==> src/rtl/cache_mem_arbiter_if.sv <==
// Bundle of icache, dcache and RAM-side signals around the cache/RAM arbiter.
// master is the arbiter's view; slave is the view of the caches and the RAM model.
interface cache_mem_arbiter_if;
    logic        iREN;
    logic [31:0] iaddr;
    logic [31:0] iload;
    logic        iwait;

    logic        dREN;
    logic        dWEN;
    logic [31:0] daddr;
    logic [31:0] dstore;
    logic [31:0] dload;
    logic        dwait;

    logic        ramREN;
    logic        ramWEN;
    logic [31:0] ramaddr;
    logic [31:0] ramstore;
    logic [31:0] ramload;
    logic [1:0]  ramstate;

    logic        err;

    modport master (
        input  iREN, iaddr, dREN, dWEN, daddr, dstore, ramload, ramstate,
        output iload, iwait, dload, dwait, ramREN, ramWEN, ramaddr, ramstore, err
    );

    modport slave (
        output iREN, iaddr, dREN, dWEN, daddr, dstore, ramload, ramstate,
        input  iload, iwait, dload, dwait, ramREN, ramWEN, ramaddr, ramstore, err
    );
endinterface

==> src/rtl/cache_mem_arbiter.sv <==
// Shares one single-ported RAM between icache and dcache; dcache has priority, grant held to completion.
// Define CACHE_ARB_FAIRNESS_EN to cap consecutive dcache grants (MAXD) while an ifetch is pending.
module cache_mem_arbiter #(
    parameter int MAXD = 4
) (
    input  logic                CLK,
    input  logic                nRST,
    cache_mem_arbiter_if.master bus
);
    typedef enum logic [1:0] {
        IDLE   = 2'd0,
        DGRANT = 2'd1,
        IGRANT = 2'd2
    } state_t;

    localparam logic [1:0] RAM_ACCESS = 2'b10;
    localparam logic [1:0] RAM_ERROR  = 2'b11;

    state_t      state_q, state_d;
    logic        err_q, err_d;
    logic        d_req;
    logic        limit_hit;
    logic        ram_ok;
    logic        ram_bad;
    logic        ram_ren;
    logic        ram_wen;
    logic [31:0] ram_addr;
    logic [31:0] ram_store;
    logic        i_wait;
    logic        d_wait;

    if (MAXD < 1) begin : g_maxd_check
        $error("cache_mem_arbiter: MAXD must be at least 1");
    end

    assign d_req   = bus.dREN | bus.dWEN;
    assign ram_ok  = (bus.ramstate == RAM_ACCESS);
    assign ram_bad = (bus.ramstate == RAM_ERROR);

`ifdef CACHE_ARB_FAIRNESS_EN
    localparam int              CNT_W   = $clog2(MAXD + 1);
    localparam logic [CNT_W-1:0] CNT_MAX = CNT_W'(MAXD);

    logic [CNT_W-1:0] dcnt_q, dcnt_d;

    assign limit_hit = bus.iREN && (dcnt_q == CNT_MAX);

    // Counts dcache completions that happened while an ifetch was waiting.
    always_comb begin
        dcnt_d = dcnt_q;
        case (state_q)
            IDLE: begin
                if (!bus.iREN) dcnt_d = '0;
            end
            DGRANT: begin
                if (d_req && ram_ok && bus.iREN && (dcnt_q != CNT_MAX))
                    dcnt_d = dcnt_q + CNT_W'(1);
            end
            IGRANT: begin
                if (bus.iREN && ram_ok) dcnt_d = '0;
            end
            default: dcnt_d = '0;
        endcase
    end

    always_ff @(posedge CLK or negedge nRST) begin
        if (!nRST) dcnt_q <= '0;
        else       dcnt_q <= dcnt_d;
    end
`else
    assign limit_hit = 1'b0;
`endif

    // RAM side follows the granted requester combinationally so a RAM answer
    // in the same cycle completes the access without an extra stage.
    always_comb begin
        state_d   = state_q;
        err_d     = err_q;
        ram_ren   = 1'b0;
        ram_wen   = 1'b0;
        ram_addr  = '0;
        ram_store = '0;
        i_wait    = 1'b1;
        d_wait    = 1'b1;
        case (state_q)
            IDLE: begin
                if (d_req && !limit_hit) state_d = DGRANT;
                else if (bus.iREN)       state_d = IGRANT;
            end
            DGRANT: begin
                ram_addr  = bus.daddr;
                ram_store = bus.dstore;
                ram_wen   = bus.dWEN;
                ram_ren   = bus.dREN & ~bus.dWEN;
                d_wait    = ~(d_req & ram_ok);
                if (ram_bad) err_d = 1'b1;
                if (!d_req || ram_ok || ram_bad) state_d = IDLE;
            end
            IGRANT: begin
                ram_addr = bus.iaddr;
                ram_ren  = bus.iREN;
                i_wait   = ~(bus.iREN & ram_ok);
                if (ram_bad) err_d = 1'b1;
                if (!bus.iREN || ram_ok || ram_bad) state_d = IDLE;
            end
            default: state_d = IDLE;
        endcase
    end

    always_ff @(posedge CLK or negedge nRST) begin
        if (!nRST) begin
            state_q <= IDLE;
            err_q   <= 1'b0;
        end else begin
            state_q <= state_d;
            err_q   <= err_d;
        end
    end

    assign bus.ramREN   = ram_ren;
    assign bus.ramWEN   = ram_wen;
    assign bus.ramaddr  = ram_addr;
    assign bus.ramstore = ram_store;
    assign bus.iwait    = i_wait;
    assign bus.dwait    = d_wait;
    assign bus.iload    = bus.ramload;
    assign bus.dload    = bus.ramload;
    assign bus.err      = err_q;
endmodule

==> src/flat_wrapper.sv <==
// flat-port wrapper written by rule: the top's interface ports become plain ports
module cache_mem_arbiter_flat 
#(
    parameter int MAXD = 4
)
  (CLK, nRST, bus_iREN, bus_iaddr, bus_dREN, bus_dWEN, bus_daddr, bus_dstore, bus_ramload, bus_ramstate, bus_iload, bus_iwait, bus_dload, bus_dwait, bus_ramREN, bus_ramWEN, bus_ramaddr, bus_ramstore, bus_err);
  cache_mem_arbiter_if bus_i ();
  input  logic CLK;
  input  logic nRST;
  input wire logic [$bits(bus_i.iREN)-1:0] bus_iREN;
  input wire logic [$bits(bus_i.iaddr)-1:0] bus_iaddr;
  input wire logic [$bits(bus_i.dREN)-1:0] bus_dREN;
  input wire logic [$bits(bus_i.dWEN)-1:0] bus_dWEN;
  input wire logic [$bits(bus_i.daddr)-1:0] bus_daddr;
  input wire logic [$bits(bus_i.dstore)-1:0] bus_dstore;
  input wire logic [$bits(bus_i.ramload)-1:0] bus_ramload;
  input wire logic [$bits(bus_i.ramstate)-1:0] bus_ramstate;
  output wire logic [$bits(bus_i.iload)-1:0] bus_iload;
  output wire logic [$bits(bus_i.iwait)-1:0] bus_iwait;
  output wire logic [$bits(bus_i.dload)-1:0] bus_dload;
  output wire logic [$bits(bus_i.dwait)-1:0] bus_dwait;
  output wire logic [$bits(bus_i.ramREN)-1:0] bus_ramREN;
  output wire logic [$bits(bus_i.ramWEN)-1:0] bus_ramWEN;
  output wire logic [$bits(bus_i.ramaddr)-1:0] bus_ramaddr;
  output wire logic [$bits(bus_i.ramstore)-1:0] bus_ramstore;
  output wire logic [$bits(bus_i.err)-1:0] bus_err;
  assign bus_i.iREN = bus_iREN;
  assign bus_i.iaddr = bus_iaddr;
  assign bus_i.dREN = bus_dREN;
  assign bus_i.dWEN = bus_dWEN;
  assign bus_i.daddr = bus_daddr;
  assign bus_i.dstore = bus_dstore;
  assign bus_i.ramload = bus_ramload;
  assign bus_i.ramstate = bus_ramstate;
  assign bus_iload = bus_i.iload;
  assign bus_iwait = bus_i.iwait;
  assign bus_dload = bus_i.dload;
  assign bus_dwait = bus_i.dwait;
  assign bus_ramREN = bus_i.ramREN;
  assign bus_ramWEN = bus_i.ramWEN;
  assign bus_ramaddr = bus_i.ramaddr;
  assign bus_ramstore = bus_i.ramstore;
  assign bus_err = bus_i.err;
  cache_mem_arbiter #(.MAXD(MAXD)) u_core (.CLK(CLK), .nRST(nRST), .bus(bus_i));
endmodule
==> config.mk <==
export PLATFORM = ihp-sg13g2
export DESIGN_NAME = cache_mem_arbiter_flat
export DESIGN_NICKNAME = d
export VERILOG_FILES = /design/src/rtl/cache_mem_arbiter_if.sv /design/src/rtl/cache_mem_arbiter.sv /design/src/flat_wrapper.sv
export SDC_FILE = /design/constraint.sdc
export NUM_CORES = 1
export LEC_CHECK = 0
export BUFFER_PORTS_ARGS = -buffer_cell sg13g2_buf_4
export CAP_MARGIN = 20
export CORE_UTILIZATION = 32
export CTS_CLUSTER_DIAMETER = 60
export CTS_CLUSTER_SIZE = 6
export DETAILED_ROUTE_END_ITERATION = 16
export GPL_TIMING_DRIVEN = 0
export PLACE_DENSITY = 0.88
export SETUP_SLACK_MARGIN = 0.15
export SLEW_MARGIN = 20
export SYNTH_ARGS = -nofsm -noshare
export SYNTH_HDL_FRONTEND = slang
export SYNTH_SLANG_ARGS = --single-unit
==> constraint.sdc <==
create_clock -name CLK -period 1.7 [get_ports CLK]
set_input_delay 0.085 -clock CLK [delete_from_list [all_inputs] [get_ports CLK]]
set_output_delay 0.085 -clock CLK [all_outputs]
set_load 0.02 [all_outputs]
# After elaboration in Yosys (flattened, before gate mapping)
# Index checks and enable logic that the tools add are counted.
[op_classes] add_sub_neg=0 n_mul=0 div_mod_pow=0 magnitude_cmp=0 eq_ne=7 shift=0 muxes=11 bitwise=7 reduce_logical=10
[ops] cell="one-hot mux 32 bit (2 select lines)" n=1
[ops] cell="2-to-1 mux 32 bit" n=1
[ops] cell="2-to-1 mux 2 bit" n=4
[ops] cell="== test 2 bit (second input constant)" n=3
[ops] cell="one-hot mux 2 bit (3 select lines)" n=1
[ops] cell="logical OR 1 bit" n=4
[ops] cell="inequality test 2 x 1 -> 1 bit (second input constant)" n=2
[ops] cell="bitwise AND 1 bit" n=3
[ops] cell="2-to-1 mux 1 bit" n=3
[ops] cell="inequality test 3 x 2 -> 1 bit (second input constant)" n=1
[ops] cell="NOT 1 bit" n=3
[ops] cell="AND reduction 3 bit" n=1
[ops] cell="== test 2 x 1 -> 1 bit (second input constant)" n=1
[ops] cell="logical NOT 1 bit" n=2
[ops] cell="logical NOT 2 bit" n=1
[ops] cell="one-hot mux 1 bit (2 select lines)" n=1
[ops] cell="AND reduction 2 bit" n=1
[ops] cell="OR reduction 2 bit" n=1
[ops] cell="OR 1 bit" n=1
[totals] regBits=3 latchBits=0 mem_bits_rw=0 mem_bits_ro=0 input_bits=135 out_inout_bits=133 memories=0

# Longest topological paths before layout
# Gate-level depths: netlist of run 1.
[logic_depth] ltp_word=6 mapped_depth=4 depth_no_buf=2

# Worst setup path before layout of run 1
# Ideal clock, no wire load.
[synth_path] kind="register to output" from="register u_core.state_q[1]" to="output port bus_ramaddr[10]" arrival_time_ps=681 t_required_ps=1615 slack_ps=934 stages_incl_launch_ff=5 path_buffers=2 path_cell_list="dfrbpq_1 > nand2b_2 > buf_8 > buf_16 > o21ai_1"
[synth_via] elab_chain_len=2 word_cells_on_any_way=3 cone_classes="2 x eq/ne; 1 x mux"
[synth_lines] element="start: declaration" line="cache_mem_arbiter.sv:19" rtl="state_t state_q, state_d;"
[synth_lines] element="start signal: assignment" line="cache_mem_arbiter.sv:115" rtl="state_q <= state_d;"
[synth_lines] element="== test 2 bit / == test 2 x 1 -> 1 bit (equally long branches)" line="cache_mem_arbiter.sv:85" rtl="case (state_q)"
[synth_lines] element="one-hot mux 32 bit (2 select lines) (*)" line="cache_mem_arbiter.sv:85"
[synth_lines] element="end: declaration" line="flat_wrapper.sv:24" rtl="output wire logic [$bits(bus_i.ramaddr)-1:0] bus_ramaddr;"
# Mark *: on every way between the ends. The rest lies on a longest branch, timed or not.

# Worst setup path after layout of run 1
[layout_path] from="register u_core.state_q[1]" to="output port bus_ramaddr[18]"
# The elaborated chain is that of the path after synthesis.

==> impl_metrics.ini, run 1 <==
[clock_network]
cts_sinks = 3
cts_tree = done
cts_buffers = 3
clk_path_buf_depth = 2
cts_hold_buf = 0
clockRootBuffer = buf_4
clock_latency_ns = 0.15
postCtsSetupBuffers = 0
clk_pin_slew_ns = 0.03
cts.repair.resized = 0
cts_max_level = 1

[floorplan]
num_tap_cells = 0
die_x_um = 120
die-area_mm2 = 0.0145
die_h_um = 120
io-pin-count = 268
rows = 22
start_util = 0.330
core-area_mm2 = 0.00707

[run]
maxCapViolCount = 0

[synth]
synth_warnings = 1
avgSynthCellArea_um2 = 10.0
syn_inst = 232
synth-seq-area-share = 0.0630
yosys_register_bits = 3
yosysUniqueCellTypes = 20
netlist_area_mm2 = 0.00233
synthesis.nets = 367

[timing]
skew_ns = 0.00132
tightest_slew_ns = 0.180
relSlewSlack = 0.928
finalSetupTns_ns = 0
drv_slew = 0
rsz0062_at_grt = false
finalHoldViolCount = 0
fmax_ghz = 0.734
drv_fanout = 0
setup_viol = 0
period_needed_ns = 1.36
fin_crit_sh = 0.802

[setup_path]
crit_required_ns = 1.62
endpoint_kind = primary output
critPathLaunchType = register
r2r-end = u_core.state_q[1]
crit_type = reg -> out
rr_startpoint = u_core.state_q[0]
arrival_ns = 1.28
rrSetupSlack_ns = 0.70
worstPathMaxFanout = 8
r2r_cells = 6

[placed_design]
hpwl_um = 11700
io_buffers = 235
gp_congestion = 0.604
dpl_cell_area_mm2 = 0.00584

[routing]
wl_per_cell_um = 25.3
drc = 0
routed_wl_um = 12300
drtIter0Drc = 80
ant_nets = 0
vias = 2109
firstDrtPassIters = 4
viasPerCell = 4.35

[layout]
fin_area_mm2 = 0.00589
drive_gt1_frac = 0.526
fillerInstances = 321
area_growth_pct = 153
mostFrequentLayoutCell = buf_4
finalNetCount = 621
antenna-diode-count = 0
layout.cells.most_common_list = buf_4 (238), buf_1 (79), inv_1 (35)

[pwr]
powerDensity_mw_per_mm2 = 171
worst_ir_drop_vdd_uv = 1390
p_leak_nw = 148

[worst_hold_path]
min_from = bus_iREN
hold-path-cell-count = 3
min_to = u_core.state_q[1]
worst_hold_path_type = in -> reg

[global_routing]
grt_usage = 0.111
grt_pass1_vias = 2184
grt_max_degree = 9
grt_pass1_wl_um = 17300
gr-total-overflow = 0
grt_antenna_before_repair = 0

[outcome]
status = finished, final reports clean
-- metrics by stage --
step                      total power, mW  std cells  hold slack, ns  setup slack, ns  utilization
after floorplan                     0.483        232           0.171            0.934            -
after global placement              0.899        467           0.249            0.850        0.813
after detailed placement            0.922        481           0.248            0.504        0.827
after CTS                            1.02        485          0.0869            0.332        0.834
after global routing                 1.06        485          0.0933            0.218        0.834
final                                1.01        485          0.0893            0.337        0.834
-- worst max-delay path, cell delays in order, from the launching register on --
cell and delay (ns):
dfrbpq_1 0.22, buf_8 0.10, buf_1 0.16, buf_2 0.13, buf_1 0.17, nand3b_1 0.13
o21ai_1 0.07, buf_4 0.14
-- registers in the layout, summed over array words and instances, names as in the netlist --
signal          flops
u_core.bus.err      1
u_core.state_q      2
-- worst max-delay path by stage --
stage                                 end  cells past startpoint         startpoint  slack [ns]
after floorplan           bus_ramaddr[10]                      4  u_core.state_q[1]        0.93
after global placement    bus_ramaddr[13]                      5  u_core.state_q[1]        0.85
after detailed placement  bus_ramaddr[18]                      7  u_core.state_q[1]        0.50
after CTS                 bus_ramaddr[13]                      7  u_core.state_q[1]        0.33
after global routing      bus_ramaddr[28]                      7  u_core.state_q[1]        0.22
final                     bus_ramaddr[18]                      7  u_core.state_q[1]        0.34
-- cells by family (layout without fill, tap and decap cells) --
family                    after synthesis  after routing  share of synthesized area
buffers and inverters                 114            367                      0.430
and+or+nand+nor                        78             78                      0.360
AOI/OAI and AO/OA                      36             36                      0.140
DFF                                     3              3                     0.0630
xor gates and xnor gates                1              1                    0.00623
-- power by group --
group / total [mW] / switching, mW / internal (mW)
sequential: 0.0984 / 0.00263 / 0.0958
clock: 0.0912 / 0.0254 / 0.0658
combinational: 0.819 / 0.333 / 0.486
total: 1.01 / 0.361 / 0.648
-- Yosys cell counts, drive strengths merged --
master / count / area, um2
buf: 80 / 818
and2: 34 / 308
inv: 34 / 185
o21ai: 34 / 308
nand3b: 33 / 419
nand2b: 4 / 41.7
dfrbpq: 3 / 147
a21oi: 2 / 18.1
nor2b: 2 / 21.8
nand2: 1 / 7.26
nand3: 1 / 9.07
nand4: 1 / 10.9
or2: 1 / 9.07
or3: 1 / 12.7
xnor2: 1 / 14.5
-- layout make-up --
cell class	count	area, um2	share of cell area
repair buffers	249	3510	0.596
inverters	34	185	0.0314
flip-flops and latches	3	147	0.0249
clock inverters	1	5.44	0.000924
multi-input cells	115	1180	0.200
plain buffers	80	818	0.139
clock buffers	3	43.5	0.00739
-- routing by layer --
metal	GRT usage	part of all wire	wire, um
Metal5	0	0	0
Metal4	0	0.0055	67
Metal2	0.295	0.57	7010
Metal3	0.164	0.42	5220
No activity file was read; power rests on OpenSTA's default activity.
==> run 2, diff against run 1 <==
--- a/config.mk
+++ b/config.mk
@@ -5,14 +5,15 @@
 export SDC_FILE = /design/constraint.sdc
 export NUM_CORES = 1
 export LEC_CHECK = 0
+export ABC_AREA = 1
 export BUFFER_PORTS_ARGS = -buffer_cell sg13g2_buf_4
 export CAP_MARGIN = 20
-export CORE_UTILIZATION = 32
+export CORE_UTILIZATION = 24
 export CTS_CLUSTER_DIAMETER = 60
 export CTS_CLUSTER_SIZE = 6
 export DETAILED_ROUTE_END_ITERATION = 16
 export GPL_TIMING_DRIVEN = 0
-export PLACE_DENSITY = 0.88
+export PLACE_DENSITY = 0.78
 export SETUP_SLACK_MARGIN = 0.15
 export SLEW_MARGIN = 20
 export SYNTH_ARGS = -nofsm -noshare
==> constraint.sdc (replaced) <==
create_clock -name CLK -period 1.1 [get_ports CLK]
set_input_delay 0.055 -clock CLK [delete_from_list [all_inputs] [get_ports CLK]]
set_output_delay 0.055 -clock CLK [all_outputs]
set_load 0.02 [all_outputs]
==> impl_metrics.ini, run 2 <==
[outcome]
status = finished with violations
violations = negative setup slack

[floorplan]
die-area_mm2 = 0.0157
core-area_mm2 = 0.00780
io-pin-count = 268
die_h_um = 125
rows = 23
start_util = 0.251
die_x_um = 125
num_tap_cells = 0

[layout]
finalNetCount = 658
fillerInstances = 291
drive_gt1_frac = 0.623
area_growth_pct = 248
layout.cells.most_common_list = buf_4 (208), buf_1 (85), buf_8 (42)
antenna-diode-count = 0
largest_register = u_core.state_q
mostFrequentLayoutCell = buf_4
largest_register_ffs = 2

[setup_path]
crit_type = reg -> out
arrival_ns = 1.13
endpoint_kind = primary output
rr_startpoint = u_core.state_q[0]
crit_path_start = u_core.state_q[0]
critPathLaunchType = register
crit_required_ns = 1.04
worstPathMaxFanout = 3

[clock_network]
cts_tree = done
clk_path_buf_depth = 2
cts_max_level = 1
cts_hold_buf = 0
clk_pin_slew_ns = 0.03
clock_latency_ns = 0.16
cts_buffers = 3
cts_sinks = 3
clockRootBuffer = buf_4

[routing]
drc = 0
routed_wl_um = 14600
wl_per_cell_um = 28.0
vias = 2329
firstDrtPassIters = 4
viasPerCell = 4.46
ant_nets = 0
drtIter0Drc = 80

[synth]
synth_top_area_frac = 0.248
yosysUniqueCellTypes = 15
synthTopCellsByArea = buf_1 (25%), nand2_1 (16%), o21ai_1 (15%), nor2b_1 (15%), inv_1 (11%)
synth_warnings = 1
synth_most_common_cell = buf_1
synth-seq-area-share = 0.0751
synthesis.nets = 373
yosysTopAreaCell = buf_1
synth_common_cells = buf_1 (67), nand2_1 (42), inv_1 (38)
ys.flop_type = dfrbpq_1
yosys_register_bits = 3
syn_inst = 238
netlist_area_mm2 = 0.00196
avgSynthCellArea_um2 = 8.23

[timing]
setup_viol = 20
setup_slack_ns = -0.0851
hold_slack_ns = 0.0781
tightest_slew_ns = 0.122
drv_fanout = 0
fmax_ghz = 0.844
skew_ns = 0.00154
period_needed_ns = 1.19
drv_slew = 0
rsz0062_at_grt = true
finalHoldViolCount = 0
fin_crit_sh = 1.08
relSlewSlack = 0.951

[global_routing]
grt_pass1_wl_um = 19400
grt_use_metal3 = 0.175
grt_antenna_before_repair = 0
grt_util_metal2 = 0.303
gr-total-overflow = 0
gr-max-usage-layer = Metal2
grtUsagemetal4 = 0.00700
grt_pass1_vias = 2277
grt_usage = 0.117
grt_max_degree = 9

[pwr]
finalPower_mw = 4.72
powerDensity_mw_per_mm2 = 693
worst_ir_drop_vdd_uv = 9080
p_leak_nw = 171

[placed_design]
gp_congestion = 0.652
hpwl_um = 11800
io_buffers = 235

[run]
maxCapViolCount = 0

[worst_hold_path]
worst_hold_path_type = in -> async
-- run 2: changes by cell type after synthesis, moves of 3 or more --
| cell | change |
|---|---|
| nand2_1 | +41 |
| nand3b_1 | -33 |
| nor2b_1 | +31 |
| inv_1 | +4 |
| nand4_1 | +3 |
| and2_1 | -34 |
| buf_16 | -3 |
| buf_8 | -7 |
-- run 2: cell families after synthesis --
family / count (synthesis) / share of synthesized area
DFF: 3 / 0.0751
AOI/OAI and AO/OA: 33 / 0.153
buffers and inverters: 114 / 0.399
and+or+nand+nor: 88 / 0.373
-- run 2: metrics by stage --
stage / setup slack [ns] / cell area (um2) / utilization / TNS [ns] / instances
6_report: -0.0851 / 6800 / 0.872 / -0.588 / 522
5_1_grt: -0.159 / 6800 / 0.872 / -3.47 / 522
4_1_cts: -0.00649 / 6560 / 0.841 / -0.0102 / 515
3_5_place_dp: -0.147 / 5440 / 0.697 / -3.17 / 483
3_3_place_gp: 0.141 / 5370 / 0.688 / 0 / 473
2_1_floorplan: 0.285 / 1960 / - / 0 / 238
-- run 2: final timing paths --
check                      cells past startpoint                 to  slack, ns
max                                           10          bus_dwait      -0.09
min                                            1  u_core.state_q[1]       0.08
max reg2reg                                   14     u_core.bus.err      -0.09
min reg2reg                                    1     u_core.bus.err       0.31
max in group asynchronous                      1     u_core.bus.err       1.00
min in group CLK                               3  u_core.state_q[1]       0.09
-- run 2: power by group --
group	total, mW	switching (mW)	internal [mW]
sequential	0.198	0.0189	0.179
combinational	4.37	1.72	2.64
clock	0.154	0.0519	0.102
total	4.72	1.80	2.92
-- run 2: repair_timing --
action | in CTS | in global routing
endpoints found under the setup margin | 67 | 71
setup buffers | 28 | 7
pin swaps | 8 | 4
gates resized for setup | 123 | 24
-- run 2: layout make-up --
cell class | count | area (um2) | share of cell area
Multi-Input combinational cell | 121 | 1200 | 0.176
Clock inverter | 1 | 5.44 | 0.000800
Buffer | 74 | 729 | 0.107
Clock buffer | 3 | 43.5 | 0.00640
Timing Repair Buffer | 280 | 4450 | 0.654
Sequential cell | 3 | 151 | 0.0221
Inverter | 40 | 227 | 0.0333
-- run 2: critical path, stage by stage (launching register included) --
cell and delay (ns):
dfrbpq_2 0.21, inv_4 0.03, nor2_2 0.08, buf_1 0.09, buf_1 0.07, buf_1 0.06
buf_1 0.06, buf_1 0.06, buf_2 0.08, nand4_1 0.11, buf_4 0.12
-- run 2: per-layer routing --
metal,wire (um),up-vias
Metal1,-,1219
Metal5,0,-
Metal2,8060,1054
Metal4,381,0
Metal3,6190,56
==> run 3, diff against run 2 <==
--- a/config.mk
+++ b/config.mk
@@ -13,7 +13,7 @@
 export CTS_CLUSTER_SIZE = 6
 export DETAILED_ROUTE_END_ITERATION = 16
 export GPL_TIMING_DRIVEN = 0
-export PLACE_DENSITY = 0.78
+export PLACE_DENSITY_LB_ADDON = 0.12
 export SETUP_SLACK_MARGIN = 0.15
 export SLEW_MARGIN = 20
 export SYNTH_ARGS = -nofsm -noshare
==> impl_metrics.ini, run 3 (synthesis results as in run 2) <==
[placed_design]
hpwl_um = 11700
gp_congestion = 0.629
dp_cells = 483
io_buffers = 235

[layout]
antenna-diode-count = 0
layout.cells.most_common_list = buf_4 (211), buf_1 (78), buf_8 (41)
post-route-util = 0.877
largest_register = u_core.state_q
fillerInstances = 247
fin_cells = 513
area_growth_pct = 250
mostFrequentLayoutCell = buf_4
largest_register_ffs = 2
ff_latch_area_um2 = 151
multi_input_area_mm2 = 0.00127
drive_gt1_frac = 0.669
finalNetCount = 649

[setup_path]
crit_type = reg -> out
endpoint_kind = primary output
r2r-end = u_core.state_q[0]
crit_required_ns = 1.04
rr_startpoint = u_core.state_q[1]
r2r_cells = 13
rrSetupSlack_ns = -0.04
worstPathMaxFanout = 4
arrival_ns = 1.11
critPathLaunchType = register

[clock_network]
cts_sinks = 3
clockRootBuffer = buf_4
cts_buffers = 3
cts_hold_buf = 0
clock_latency_ns = 0.16
clk_pin_slew_ns = 0.03
cts_tree = done
clk_path_buf_depth = 2
cts_max_level = 1

[timing]
finalHoldViolCount = 0
fin_crit_sh = 1.06
rsz0062_at_grt = true
drv_slew = 0
tightest_slew_ns = 0.134
relSlewSlack = 0.947
period_needed_ns = 1.16
setup_slack_ns = -0.0645
drv_fanout = 0
skew_ns = 0.000927
setup_viol = 31
fmax_ghz = 0.859

[routing]
ant_nets = 0
viasPerCell = 4.41
drtIter0Drc = 126
vias = 2263
metal2_length_um = 7680
drc = 0
route.metal3.wl_um = 6710
routed_wl_um = 14900
topRoutingLayerUsed = Metal4
wl_per_cell_um = 29.0
wl_metal4_um = 465
firstDrtPassIters = 4

[floorplan]
io-pin-count = 268
die_x_um = 125
die-area_mm2 = 0.0157
num_tap_cells = 0
rows = 23
start_util = 0.251
core-area_mm2 = 0.00780
die_h_um = 125

[outcome]
violations = negative setup slack
status = finished with violations

[pwr]
p_leak_nw = 178
powerDensity_mw_per_mm2 = 669
worst_ir_drop_vdd_uv = 11800
finalPower_mw = 4.58

[global_routing]
grt_pass1_wl_um = 18800
grt_antenna_before_repair = 0
gr-total-overflow = 0
grt_usage = 0.112
grt_max_degree = 9
grt_pass1_vias = 2256

[run]
maxCapViolCount = 0

[worst_hold_path]
worst_hold_path_type = in -> async
run 3: cell count changes in the layout (fill, tap and decap cells not counted), moves of 3 or more:
cell | previous run | this run
nand2_1 | 27 | 7
nand2_2 | 15 | 35
buf_1 | 85 | 78
buf_2 | 11 | 6
buf_4 | 208 | 211
run 3: worst max path at each step:
| stage | startpoint | endpoint | slack, ns | cells after the start |
|---|---|---|---|---|
| 2_1_floorplan | u_core.state_q[0] | bus_ramaddr[24] | 0.29 | 6 |
| 3_3_place_gp | u_core.state_q[0] | bus_ramaddr[29] | 0.13 | 7 |
| 3_5_place_dp | u_core.state_q[0] | bus_ramaddr[29] | -0.17 | 9 |
| 4_1_cts | u_core.state_q[0] | bus_ramaddr[29] | -0.01 | 9 |
| 5_1_grt | u_core.state_q[0] | bus_ramaddr[10] | -0.13 | 8 |
| 6_report | u_core.state_q[1] | bus_dwait | -0.06 | 9 |
run 3: report_power, final:
part | switching (mW) | internal [mW]
registers | 0.0141 | 0.179
logic | 1.69 | 2.55
clock network | 0.0431 | 0.102
total | 1.75 | 2.83
run 3: through the flow:
step	TNS, ns	area, um2	hold WS, ns	setup slack [ns]
6_report	-0.808	6850	0.0828	-0.0645
5_1_grt	-3.49	6850	0.0790	-0.126
4_1_cts	-0.0115	6130	0.0808	-0.0106
3_5_place_dp	-3.02	5440	0.239	-0.168
3_3_place_gp	0	5370	0.239	0.135
2_1_floorplan	0	1960	0.152	0.285
run 3: area by class of cell:
cell class                 count  area share
clock inverter                 1    0.000795
sequential                     3      0.0220
multi-input combinational    121       0.185
inverter                      40      0.0331
clock buffer                   3     0.00636
buffer                        74       0.109
timing repair buffer         271       0.644
run 3: per-layer routing:
| metal | up-vias | global-route usage |
|---|---|---|
| Metal1 | 1209 | - |
| Metal2 | 989 | 0.269 |
| Metal3 | 65 | 0.190 |
| Metal4 | 0 | 0 |
| Metal5 | - | 0 |
run 3: what timing repair did:
action | 4_1_cts | 5_1_grt
pin swaps | 11 | 6
gates resized for setup | 80 | 86
setup buffers | 19 | 7
setup endpoints to repair | 67 | 70
run 3: worst max-delay path, stage by stage (launching register included):
cell and delay, ns:
dfrbpq_2 0.20, nor2_2 0.09, buf_1 0.09, buf_1 0.07, buf_1 0.07, buf_1 0.06
buf_1 0.07, buf_2 0.08, nand4_1 0.11, buf_4 0.12
